===== config.mk =====
export PLATFORM = asap7
export DESIGN_NAME = alu_regfile
export DESIGN_NICKNAME = d
export VERILOG_FILES = /design/src/rtl/alu_rf_pkg.sv /design/src/rtl/alu_rf_read_port.sv /design/src/rtl/alu_regfile.sv
export SDC_FILE = /design/constraint.sdc
export NUM_CORES = 1
export LEC_CHECK = 0
export BUFFER_PORTS_ARGS = -buffer_cell BUFx3_ASAP7_75t_R
export CAP_MARGIN = 5
export CORE_ASPECT_RATIO = 1.25
export CORE_MARGIN = 1.2
export CORE_UTILIZATION = 30
export CORNER = BC
export CTS_BUF_LIST = BUFx4_ASAP7_75t_R BUFx8_ASAP7_75t_R
export DETAILED_ROUTE_END_ITERATION = 10
export PLACE_DENSITY_LB_ADDON = 0.12
export SYNTH_ARGS = -nofsm -noshare
export SYNTH_HDL_FRONTEND = slang
export SYNTH_SLANG_ARGS = --single-unit

===== constraint.sdc =====
# times in ps, capacitances in fF
create_clock -name clk -period 122 [get_ports clk]
set_input_delay 12.2 -clock clk [delete_from_list [all_inputs] [get_ports clk]]
set_output_delay 12.2 -clock clk [all_outputs]
set_load 2 [all_outputs]

===== src/rtl/alu_rf_pkg.sv =====
// alu_rf_pkg: shared constants and helpers for the ALU operand register file.
// Holds the legacy operand bank values that registers reload on reset/clear.
package alu_rf_pkg;

    localparam int RF_NINIT = 4;

    localparam logic [7:0] RF_INIT [RF_NINIT] = '{8'h48, 8'hAF, 8'hCC, 8'h32};

    // Reset value of register i at data width 'width' (truncated or zero-extended).
    function automatic logic [63:0] init_val(input int i, input int width);
        logic [63:0] v;
        v = '0;
        if (i >= 0 && i < RF_NINIT) begin
            v = 64'(RF_INIT[i[1:0]]);
        end
        if (width < 64) begin
            v = v & ((64'd1 << width) - 64'd1);
        end
        return v;
    endfunction

endpackage


===== src/rtl/alu_rf_read_port.sv =====
// alu_rf_read_port: one registered read port of the ALU operand register file.
// Optional same-cycle write forwarding when ALU_RF_BYPASS_EN is defined.
module alu_rf_read_port
    import alu_rf_pkg::*;
#(
    parameter int WIDTH = 8,
    parameter int DEPTH = 4,
    parameter int AW    = $clog2(DEPTH)
) (
    input  logic                        clk,
    input  logic                        rst,
    input  logic [AW-1:0]               addr,
    input  logic [DEPTH-1:0][WIDTH-1:0] regs,
`ifdef ALU_RF_BYPASS_EN
    input  logic                        fwd_en,
    input  logic [AW-1:0]               fwd_addr,
    input  logic [WIDTH-1:0]            fwd_data,
`endif
    output logic [WIDTH-1:0]            data
);

    logic [WIDTH-1:0] nxt;

    // Storage mux; addresses past DEPTH match no entry and read as zero.
    always_comb begin
        nxt = '0;
        for (int i = 0; i < DEPTH; i++) begin
            if (addr == AW'(i)) begin
                nxt = regs[i];
            end
        end
`ifdef ALU_RF_BYPASS_EN
        if (fwd_en && fwd_addr == addr) begin
            nxt = fwd_data;
        end
`endif
    end

    // Output register, one cycle read latency.
    always_ff @(posedge clk) begin
        if (rst) begin
            data <= '0;
        end else begin
            data <= nxt;
        end
    end

endmodule


===== src/rtl/alu_regfile.sv =====
// alu_regfile: writable operand register file, 2 read ports, 1 write port.
// Build option ALU_RF_BYPASS_EN: forward same-cycle write data to reads.
module alu_regfile
    import alu_rf_pkg::*;
#(
    parameter int WIDTH = 8,
    parameter int DEPTH = 4,
    parameter int AW    = $clog2(DEPTH)
) (
    input  logic             clk,
    input  logic             rst,
    input  logic             clr,
    input  logic             wr_en,
    input  logic [AW-1:0]    wr_addr,
    input  logic [WIDTH-1:0] wr_data,
    input  logic [AW-1:0]    rd0_addr,
    input  logic [AW-1:0]    rd1_addr,
    output logic [WIDTH-1:0] rd0_data,
    output logic [WIDTH-1:0] rd1_data,
    output logic             wr_err
);

    logic [DEPTH-1:0][WIDTH-1:0] regs;
    logic                        wr_in;
    logic                        wr_ok;

    // Write address range check and qualified write strobe.
    always_comb begin
        wr_in = ({1'b0, wr_addr} < (AW+1)'(DEPTH));
        wr_ok = wr_en && wr_in;
    end

    // Storage: reset/clear reload the legacy operands, clear wins over write.
    always_ff @(posedge clk) begin
        if (rst || clr) begin
            for (int i = 0; i < DEPTH; i++) begin
                regs[i] <= WIDTH'(init_val(i, WIDTH));
            end
        end else begin
            for (int i = 0; i < DEPTH; i++) begin
                if (wr_ok && wr_addr == AW'(i)) begin
                    regs[i] <= wr_data;
                end
            end
        end
    end

    // Flag a write to an out-of-range address for one cycle.
    always_ff @(posedge clk) begin
        if (rst) begin
            wr_err <= 1'b0;
        end else begin
            wr_err <= wr_en && !wr_in;
        end
    end

    alu_rf_read_port #(
        .WIDTH (WIDTH),
        .DEPTH (DEPTH),
        .AW    (AW)
    ) u_rd0 (
        .clk      (clk),
        .rst      (rst),
        .addr     (rd0_addr),
        .regs     (regs),
`ifdef ALU_RF_BYPASS_EN
        .fwd_en   (wr_ok && !clr),
        .fwd_addr (wr_addr),
        .fwd_data (wr_data),
`endif
        .data     (rd0_data)
    );

    alu_rf_read_port #(
        .WIDTH (WIDTH),
        .DEPTH (DEPTH),
        .AW    (AW)
    ) u_rd1 (
        .clk      (clk),
        .rst      (rst),
        .addr     (rd1_addr),
        .regs     (regs),
`ifdef ALU_RF_BYPASS_EN
        .fwd_en   (wr_ok && !clr),
        .fwd_addr (wr_addr),
        .fwd_data (wr_data),
`endif
        .data     (rd1_data)
    );

endmodule


==> summary by stage, run 1 <==
Power
VDD sags by at most 0.00873 V. Dividing total power by cell area gives a power density of 28600 mW/mm2. Total power for the finished layout comes to 1.20 mW. The analysis attributes to cell leakage a power of 26.5 nW.

Worst setup path
The kind of capture point of the worst setup path is a primary output. Of all nets on the critical path, the largest fanout is 1. The arrival time reported for the critical path endpoint is 101 ps. The classification of the worst setup path is flip-flop to primary output. For the worst setup path, the data required time is 110 ps.

The worst setup path is launched from a flip-flop.

Detailed routing
For this block, the initial DRC count from the detailed router was 45. Wire segments on M4 add up to 34 um in the final route. The pre-antenna-repair detailed-routing pass consisted of 3 iterations.

The count of vias placed by the detailed router is 2429. The routed length on M3 is 319 um. Dividing the detail-routed wire length by the instance count gives 1.69 um. The final layout contains routed wiring with a total length of 704 um. In the routed layout, each cell is associated on average with a via count of 5.82. The number of antenna-violating nets in the routed design is 0. The wire length on M2 is 327 um. The DRC violations left is 0.

Logic synthesis
The share of flip-flops with an asynchronous set or reset after synthesis is 0%. The leading register cell type out of synthesis is DFFHQNx1_ASAP7_75t_R. For this run, the number of Yosys warnings is 1. The average footprint of a synthesized cell is 0.125 um2. Sequential cells were found to cover 40.1% of the synthesized design area. In this run, synthesis produced a sequential element count of 48. Sorting the synthesized cells by how often they occur yields 48 x DFFHQNx1_ASAP7_75t_R, 41 x INVx1_ASAP7_75t_R, 36 x AO21x1_ASAP7_75t_R, 35 x NAND2x1_ASAP7_75t_R, 32 x OA211x2_ASAP7_75t_R. The most area-hungry cell type in the Yosys netlist is DFFHQNx1_ASAP7_75t_R. The most frequent cell after synthesis is DFFHQNx1_ASAP7_75t_R. The summed instance area of the synthesized netlist is 34.9 um2. The synthesized netlist net count is 297.

The synthesized netlist contains 26 unique library cells. Synthesis produced a netlist whose cell count is 279. Sorting the synthesized cells by area gives the leading types as DFFHQNx1_ASAP7_75t_R 40%, OA211x2_ASAP7_75t_R 11%, AO21x1_ASAP7_75t_R 9.0%. The area share of the largest cell type after synthesis is 40.1%.

Cells and area
Fill cells in the final layout number 594. After routing the design area is 41.9 um2. The fraction of final layout cells sized beyond drive strength 1 is 38.9%. The net count reported at finish is 347. The number of antenna cells inserted is 0. The area growth from synthesis to layout is 20.0%. At the end of the flow the core is filled with cells to 36.9%.

Placement
Detailed placement finished with a half-perimeter wire length of 528 um. During placement, the flow inserted port buffers numbering 33. Routability-driven placement finished with a final weighted congestion of 0.529. The post-placement worst setup slack is -0.464 ps. After detailed placement, the total cell area comes to 40.3 um2.

Timing
The number of slew-limit violations in the final report is 0. Setup repair after global routing left no endpoint under its margin. Setup violations remaining at the end of the flow were counted as 0. The setup slack after layout is 8.84 ps. The final count of hold timing violations was 0.

Headroom to the max-slew limit came out at 84.2%. Timing would allow up to 8840 MHz. After layout, the worst path uses 92.8% of the clock period. Final hold analysis gives a worst-case slack of 2.55 ps. The transition at the pin with the smallest max-transition slack is 50.5 ps. The worst path in the final design needs a cycle of 113 ps, including I/O delays and setup. The worst clock skew on the final layout is 2.17 ps.

Clock network
The number of hold buffers added after CTS was 9. After clock tree synthesis, the clock-pin slew on the worst setup and hold paths is 20 ps. The number of sinks driven by the clock tree is 48. CTS placed an instance of BUFx4_ASAP7_75t_R at the clock tree root. The maximum count of clock buffers along a single path is 2. The number of resized instances in the post-cts repair step is 0.

The number of buffers inserted to repair setup after CTS is 0. The number of H-tree levels is 2. The worst-skew pair later-pin latency is 43 ps. The CTS buffer count is 5. The clock tree from TritonCTS is done.

GRT
Across every metal layer, demand over resource in global routing totals 4.95%. The sum of overflow across all layers after global routing is 0. The maximum number of pins on one net before global-route repair is 30. The number of global-route vias before repair is 2168.

The first global-routing pass estimated 1100 um of wire.

Floorplan
The number of standard-cell rows in the floorplan is 44. The floorplan step defined a core boundary enclosing 114 um2. The starting density of the core is 30.7%. The die covers 174 um2. 35 I/O pins were placed. The die is 12.0 um wide. The chip height is 14.5 um.

Hold path
The tightest min-delay check is of the input pin to flip-flop type.

Outcome
The run finished with clean final reports.

Flow run
The max-cap violation count is 0.
[power by group]
group	internal [mW]	leakage (nW)	switching, mW	total, mW
logic	0.106	18.6	0.107	0.213
clock network	0.172	0.685	0.188	0.361
registers	0.614	7.22	0.0101	0.624
[cell usage in the layout (no fill, tap or decap)]
cell type,n
DFFHQNx1_ASAP7_75t_R,48
BUFx3_ASAP7_75t_R,43
INVx1_ASAP7_75t_R,41
AO21x1_ASAP7_75t_R,36
NAND2x1_ASAP7_75t_R,35
OA211x2_ASAP7_75t_R,32
NOR2x1_ASAP7_75t_R,19
OA21x2_ASAP7_75t_R,12
BUFx2_ASAP7_75t_R,10
OR5x1_ASAP7_75t_R,8
OR4x1_ASAP7_75t_R,7
BUFx6f_ASAP7_75t_R,7
OR4x2_ASAP7_75t_R,5
BUFx4_ASAP7_75t_R,5
OR3x1_ASAP7_75t_R,4
AND2x2_ASAP7_75t_R,3
OR2x2_ASAP7_75t_R,3
AND3x1_ASAP7_75t_R,2
BUFx8_ASAP7_75t_R,2
NAND3x2_ASAP7_75t_R,1
AND4x2_ASAP7_75t_R,1
OR2x6_ASAP7_75t_R,1
INVx5_ASAP7_75t_R,1
NAND2x2_ASAP7_75t_R,1
NOR2x2_ASAP7_75t_R,1
TIELOx1_ASAP7_75t_R,1
[critical path: stages (launching register included)]
cell and delay (ps):
DFFHQNx1_ASAP7_75t_R 38, INVx1_ASAP7_75t_R 6, BUFx3_ASAP7_75t_R 14
[final timing paths]
path	startpoint	to	cells after the start	slack (ps)
max	u_rd0.data[0]	rd0_data[0]	2	9
min	wr_data[6]	regs[30]	3	3
min reg2reg	regs[28]	regs[28]	2	48
max reg2reg	regs[23]	u_rd1.data[7]	3	23
[final cells by class]
class                   instances  area (um2)  area share (%)
flip-flops and latches         48        14.0            33.4
tie cells                       1      0.0437           0.104
multi-input cells             171        17.0            40.6
clock buffers                   7       0.860            2.06
well taps                      88        2.57            6.13
repair buffers                 60        5.51            13.2
inverters                      42        1.90            4.53
[kinds of logic after synthesis]
| family | share of synthesized area [%] |
|---|---|
| AO/OA/AOI/OAI | 23.2 |
| buffers and inverters | 11.0 |
| flip-flops | 40.1 |
| other | 0.125 |
| AND/OR/NAND/NOR | 25.5 |
[sequential cells by signal (all words and copies together) (netlist names)]
register and cells:
regs 32, u_rd1.data 8, u_rd0.data 8
[per-stage QoR]
step / cells / setup TNS (ps)
after global placement: 400 / -0.214
after global routing: 417 / 0
after CTS: 416 / 0
final: 417 / 0
after floorplan: 279 / 0
after detailed placement: 400 / -0.474
[per-layer routing]
layer	up-vias	part of all wire (%)	GRT usage, %
M3	89	45	9.16
M1	1042	-	-
M5	0	3.1	1.72
M4	20	4.8	1.57
M6	0	0	0
M7	-	0	0
M2	1278	46	11.7
(Power assumes the default switching activity.)
==> inputs of run 2 (changes only) <==
CORE_MARGIN = not set   (was 1.2)
==> summary by stage, run 2 (synthesized netlist as in run 1, its figures left out) <==
Outcome
The flow ran to the end, and the final reports show no timing, DRC or antenna violations.

Flow run
The max-cap violation count is 0.

Timing
Adding up every negative setup slack in the final design gives 0 ps. The final count of hold timing violations is 0. The number of slew-limit violations in the final report is 0. Based on the critical path, the design can be clocked at up to 8730 MHz. The transition at the pin with the smallest max-transition slack is 51.5 ps. Across the routed clock network, the largest skew measured is 2.54 ps. The worst path uses 93.9% of the clock period. The worst slew margin relative to its limit is 83.9%. The routed design could run at a clock period as short as 115 ps.

The setup violation total in the final timing report is 0. Setup repair after global routing left no endpoint under its margin.

Detailed routing
The first-iteration detailed-routing DRC count is 50. In the routed design, unresolved DRC markers number 0. The average detailed-routed wire length per instance is 1.64 um. The routed wire length is 692 um. The amount of wire on M4 after detailed routing is 42 um.

In this run the remaining antenna-violating nets after routing total 0. The count of vias placed by the detailed router is 2451. In the routed layout, each cell is associated on average with a via count of 5.82.

The wire length on M2 is 303 um. Summed over all nets, wire length on M3 after detailed routing comes to 320 um. For this run, the detailed router's first-pass iteration total came to 6.

Placement
After detailed placement, the total cell area comes to 40.4 um2. The cell count after placement is 401. The HPWL after detailed placement is 535 um. Routability-driven placement finished with a final weighted congestion of 0.496. The count of buffers added on input and output ports is 33.

Power
The internal portion of the total power is 0.833 mW. The completed layout was analyzed and its total power is 1.16 mW. The clock network accounts for 27.5% of the total power. The cell leakage power is 26.5 nW.

The switching power summed over all nets is 0.325 mW. Sequential cells account for 53.8% of the total power. The part of the power in combinational logic is 18.6%. IR analysis of the VDD net gives a maximum drop of 0.00635 V.

Net switching is 28.1% of the power. The cell area power density is 27600 mW/mm2.

Cells and area
The area growth from synthesis to layout is 20.3%. The number of cells in the finished layout apart from fillers is 421. The library cell used most frequently in the layout, excluding fill and tap cells, is DFFHQNx1_ASAP7_75t_R. Leaving out fill and tap cells, the most frequent cells in the layout are 48 x DFFHQNx1_ASAP7_75t_R, 44 x BUFx3_ASAP7_75t_R, 41 x INVx1_ASAP7_75t_R, 36 x AO21x1_ASAP7_75t_R, 35 x NAND2x1_ASAP7_75t_R.

Counting the fill cells in the layout gives 594. The register with the most flip-flops in the layout has 32 of them. The number of antenna cells inserted is 0. Ranked by flip-flop count, first place goes to regs.

After the last flow step, the layout net total stands at 350. In the final layout, the registers with the most flip-flops are regs: 32 flops, u_rd0.data: 8 flops, u_rd1.data: 8 flops. Once layout is done, the placed cells without fillers occupy 42.0 um2. Of the cells placed in the final design, the portion with a size suffix greater than 1 is 39.6%.

Worst setup path
The classification of the worst setup path is flip-flop to primary output. In this run the worst path has a maximum fanout of 1. For the worst setup path, the data arrival time is 102 ps. The kind of capture point of the worst setup path is a primary output. The kind of cell adding the most delay to the critical path is flip-flops. The signal on the critical path passes through INVx1 -> BUFx3.

The slowest cell on the critical path is DFFHQNx1_ASAP7_75t_R. The critical path startpoint category is a flip-flop. The number of buffers and inverters on the critical path is 2. For the worst setup path, the data required time is 110 ps. The highest cell delay on the worst timing path is 39 ps.

Floorplan
The number of placed I/O pins is 35. The floorplan step defined a core boundary enclosing 114 um2. The die is 11.6 um wide. The overall die area is 164 um2. From bottom edge to top edge, the die measures 14.1 um. The starting density of the core is 30.5%.

The number of standard-cell rows in the floorplan is 44.

Clock network
The clock passes through at most 2 buffers. The H-tree generated during clock tree synthesis spans 2 levels. For this design, the sink count on the clock tree is 48. The CTS buffer count is 5. The number of buffers inserted to repair setup after CTS is 0. The library cell used as clock root buffer is BUFx4_ASAP7_75t_R. The clock transition time at the flip-flop clock pins of the worst setup and hold paths is 22 ps.

TritonCTS built the clock tree. The clock reaches the later pin of the worst-skew pair after 44 ps.

Hold path
The path class of the tightest hold or removal check is input pin to flip-flop.

GRT
The number of global-route vias before repair is 2283. The maximum number of pins on one net before global-route repair is 19. The global-route wire length before repair is 1100 um. The sum of overflow across all layers after global routing is 0. The total global routing track utilization is 5.34%.
[run 2: changes by cell type in the layout (fill, tap and decap cells not counted), sizes merged]
cell  change
BUF       +1
INV       +3
[run 2: worst paths after layout]
| check | startpoint | to | slack [ps] | cells past startpoint |
|---|---|---|---|---|
| hold reg to reg | regs[28] | regs[28] | 48 | 2 |
| setup reg to reg | regs[22] | u_rd1.data[6] | 22 | 3 |
| hold / removal | wr_data[2] | regs[26] | 2 | 4 |
| setup / recovery | u_rd0.data[7] | rd0_data[7] | 7 | 2 |
[run 2: what timing repair did]
action                    4_1_cts  5_1_grt
hold buffers                   12        0
gates resized for setup         0        0
hold endpoints to repair       10        0
[run 2: worst register-to-register path, stage delays in order, from the launching register on]
cell                  delay [ps]
DFFHQNx1_ASAP7_75t_R          47
NAND2x1_ASAP7_75t_R           13
OA211x2_ASAP7_75t_R           20
AO21x1_ASAP7_75t_R            12
[run 2: final cells by class]
type / instances / area, um2 / share of cell area [%]
clock buffer: 5 / 0.510 / 1.22
clock inverter: 3 / 0.219 / 0.521
inverter: 42 / 1.90 / 4.52
multi-input combinational: 171 / 17.0 / 40.5
sequential: 48 / 14.0 / 33.4
tap: 88 / 2.57 / 6.12
tie: 1 / 0.0437 / 0.104
timing repair buffer: 63 / 5.74 / 13.7
[run 2: routing by layer]
layer,vias up,global-route usage [%],share of wire [%]
M7,-,0,0
M6,0,0,0
M5,0,2.18,3.6
M4,20,1.42,6.1
M3,100,10.4,46
M2,1282,12.0,44
M1,1049,-,-
[run 2: power by group through the flow]
stage | sequential [mW] | combinational (mW) | clock (mW)
after floorplan | 0.646 | 0.142 | 0
after global placement | 0.647 | 0.209 | 0
after detailed placement | 0.647 | 0.209 | 0
after CTS | 0.623 | 0.217 | 0.327
after global routing | 0.624 | 0.226 | 0.341
final | 0.623 | 0.216 | 0.319
[run 2: through the flow]
| step | utilization, % | setup slack, ps | hold WS [ps] |
|---|---|---|---|
| 6_report | 36.7 | 7.44 | 1.78 |
| 3_3_place_gp | 35.3 | 1.20 | 36.8 |
| 3_5_place_dp | 35.3 | 0.210 | 36.5 |
| 4_1_cts | 36.7 | 5.58 | 0.0226 |
| 5_1_grt | 36.7 | 3.21 | 1.23 |
| 2_1_floorplan | - | 19.7 | 23.3 |
==> inputs of run 3 (changes only) <==
clock period = 120 ps   (was 122 ps; I/O delays follow)
==> summary by stage, run 3 (synthesized netlist as in run 1, its figures left out) <==
Outcome
The run finished with clean final reports.

Timing
The final-layout worst hold slack is 1.34 ps. Measured against its own limit, the worst slew margin works out to 84.4%. The clock period minus worst slack is 113 ps. The number of slew-limit violations in the final report is 0.

At the pin with the least slew margin, the transition time is 49.9 ps. The worst clock skew on the final layout is 3.25 ps. Setup repair after global routing left no endpoint under its margin. The portion of the clock cycle consumed by the worst path in the final layout is 94.5%. The final count of hold timing violations is 0. Setup violations remaining at the end of the flow were counted as 0.

For this run, the top clock speed supported by timing is 8820 MHz.

Worst setup path
Data on the critical path arrives at its endpoint at 101 ps. The slowest cell on the critical path is DFFHQNx1_ASAP7_75t_R. The classification of the worst setup path is flip-flop to primary output.

The register-to-register setup slack is 18 ps. The worst register-to-register path ends at u_rd0.data[2]. The worst register-to-register path has a depth of 3. The largest single stage delay on the critical path is 38 ps. Walking the worst path, the cells encountered are INVx1 -> BUFx3. In this run the critical register-to-register path is launched from regs[18]. The worst setup path is captured at a primary output. The worst setup path is launched from a flip-flop. The data required time at the worst endpoint is 108 ps. The maximum fanout count along the critical path is 1.

Hold path
The min-delay analysis places its worst path in the category input pin to flip-flop. The hold path startpoint is wr_data[3]. The depth of the worst hold-timing path is 3. The endpoint of the worst hold path is regs[27].

Detailed routing
Signal routing reaches up to M5. The average detailed-routed wire length per instance is 1.66 um. The detailed router placed 2423 vias in this run. The amount of wire on M4 after detailed routing is 37 um. The first-pass detailed-route iteration total is 2. The first-iteration detailed-routing DRC count is 58. The routed wire length is 695 um. Detailed routing placed a total of 324 um of wire on M3. In this run the remaining antenna-violating nets after routing total 0. For this run, design rule violations remaining after detail routing come to 0. The wire length on M2 is 310 um. The via density per instance is 5.78.

Power
The cell area power density is 28500 mW/mm2. The design internal power is 0.875 mW. Summing internal, switching and leakage power gives 1.19 mW. The cell leakage power is 26.4 nW. The share of total power dissipated in the clock network is 28.6%.

Across the VDD grid, the largest voltage drop is 0.00741 V. The sequential share of power is 53.2%. The part of the power in combinational logic is 18.2%. The analysis attributes to net switching a power of 0.317 mW. The switching part of the total is 26.6%.

Clock network
The tree built by TritonCTS fans out to 48 sinks. After clock tree synthesis, the setup repair step added 0 buffers. The clock tree from TritonCTS is done. Clock tree synthesis inserted a total of 5 buffers. The H-tree generated during clock tree synthesis spans 2 levels. Hold repair after CTS inserted 10 buffers. The clock transition time at the flip-flop clock pins of the worst setup and hold paths is 20 ps. The worst-skew pair later-pin latency is 44 ps. Gates resized during post-CTS repair numbered 0. The library cell used as clock root buffer is BUFx4_ASAP7_75t_R.

The maximum count of clock buffers along a single path is 2.

Cells and area
The net count reported at finish is 348. Registers take 14.0 um2. From synthesis to final layout, the design area changed by 19.9%.

The register with the most flip-flops in the layout has 32 of them. The largest registers in the layout are regs: 32 flops, u_rd0.data: 8 flops, u_rd1.data: 8 flops. The fraction of final layout cells sized beyond drive strength 1 is 39.3%. More flip-flops sit in one register than any other, and that register is regs. The multi-input combinational cells in the finished layout cover a total of 17.0 um2. The most common cell after layout, fill and taps aside is DFFHQNx1_ASAP7_75t_R.

The number of antenna cells inserted is 0. Counting the fill cells in the layout gives 604. The library cells used most frequently in the layout, excluding fill and tap cells, are 48 x DFFHQNx1_ASAP7_75t_R, 44 x BUFx3_ASAP7_75t_R, 41 x INVx1_ASAP7_75t_R, 36 x AO21x1_ASAP7_75t_R, 35 x NAND2x1_ASAP7_75t_R.

Floorplan
The die is 14.1 um tall. The core box area is 114 um2. The overall die area is 164 um2. The floorplan die width is 11.6 um.

The starting density of the core is 30.5%. In this run the core area contains 44 standard-cell rows. Pin placement for this block handled 35 I/O pins.

GRT
The maximum number of pins on one net before global-route repair is 19. The global-route wire length before repair is 1100 um. Global routing used 5.39% of the available tracks. After global routing the overflow that remains totals 0. The number of global-route vias before repair is 2263.

Placement
The routability congestion estimate is 0.505. The total of buffers placed on input and output ports is 33. The half-perimeter wire length of the detailed placement result is 533 um.

Flow run
The tool flagged a number of max-cap violations equal to 0.
-- run 3: cell count changes in the layout (fill, tap and decap cells not counted) --
| cell | previous run | this run |
|---|---|---|
| BUFx2_ASAP7_75t_R | 12 | 11 |
| BUFx6f_ASAP7_75t_R | 7 | 6 |
| BUFx8_ASAP7_75t_R | 0 | 1 |
| INVx2_ASAP7_75t_R | 1 | 2 |
| INVx3_ASAP7_75t_R | 1 | 0 |
| INVx4_ASAP7_75t_R | 1 | 0 |
-- run 3: worst max-delay path by stage --
stage	startpoint	endpoint	cells after the start
2_1_floorplan	wr_addr[1]	regs[12]	4
3_3_place_gp	wr_addr[0]	regs[5]	4
3_5_place_dp	wr_addr[0]	regs[1]	4
4_1_cts	u_rd0.data[0]	rd0_data[0]	2
5_1_grt	u_rd0.data[0]	rd0_data[0]	2
6_report	u_rd0.data[3]	rd0_data[3]	2
-- run 3: per-stage QoR --
step                      instance area, um2  worst slack [ps]  util, %  setup TNS, ps  instances
after floorplan                         34.9              17.9        -              0        279
after global placement                  40.2            -0.584     35.2          -2.84        400
after detailed placement                40.2             -2.45     35.2          -14.2        400
after CTS                               41.7              5.42     36.6              0        418
after global routing                    41.8              2.01     36.6              0        419
final                                   41.8              6.64     36.6              0        419
-- run 3: area by class of cell --
| cell class | count | area share, % |
|---|---|---|
| Tie cell | 1 | 0.105 |
| Inverter | 42 | 4.53 |
| Clock buffer | 6 | 1.64 |
| Timing Repair Buffer | 61 | 13.2 |
| Sequential cell | 48 | 33.5 |
| Multi-Input combinational cell | 171 | 40.6 |
| Tap cell | 88 | 6.14 |
| Clock inverter | 2 | 0.279 |
-- run 3: power by group through the flow --
stage               sequential, mW  combinational (mW)  clock [mW]
finish                       0.634               0.217       0.342
global route                 0.635               0.228       0.367
CTS                          0.634               0.218       0.350
detailed placement           0.658               0.211           0
global placement             0.658               0.210           0
floorplan                    0.657               0.144           0
-- run 3: routing by layer --
layer  track usage (%)  up-vias
M5                2.03        0
M2                12.2     1278
M6                   0        0
M7                   0        -
M4                1.44       19
M1                   -     1045
M3                10.6       81
-- run 3: critical path: cells and delay by family (launching register included) --
family / cells / cell delay, ps
buf+inv: 2 / 20
flops: 1 / 38
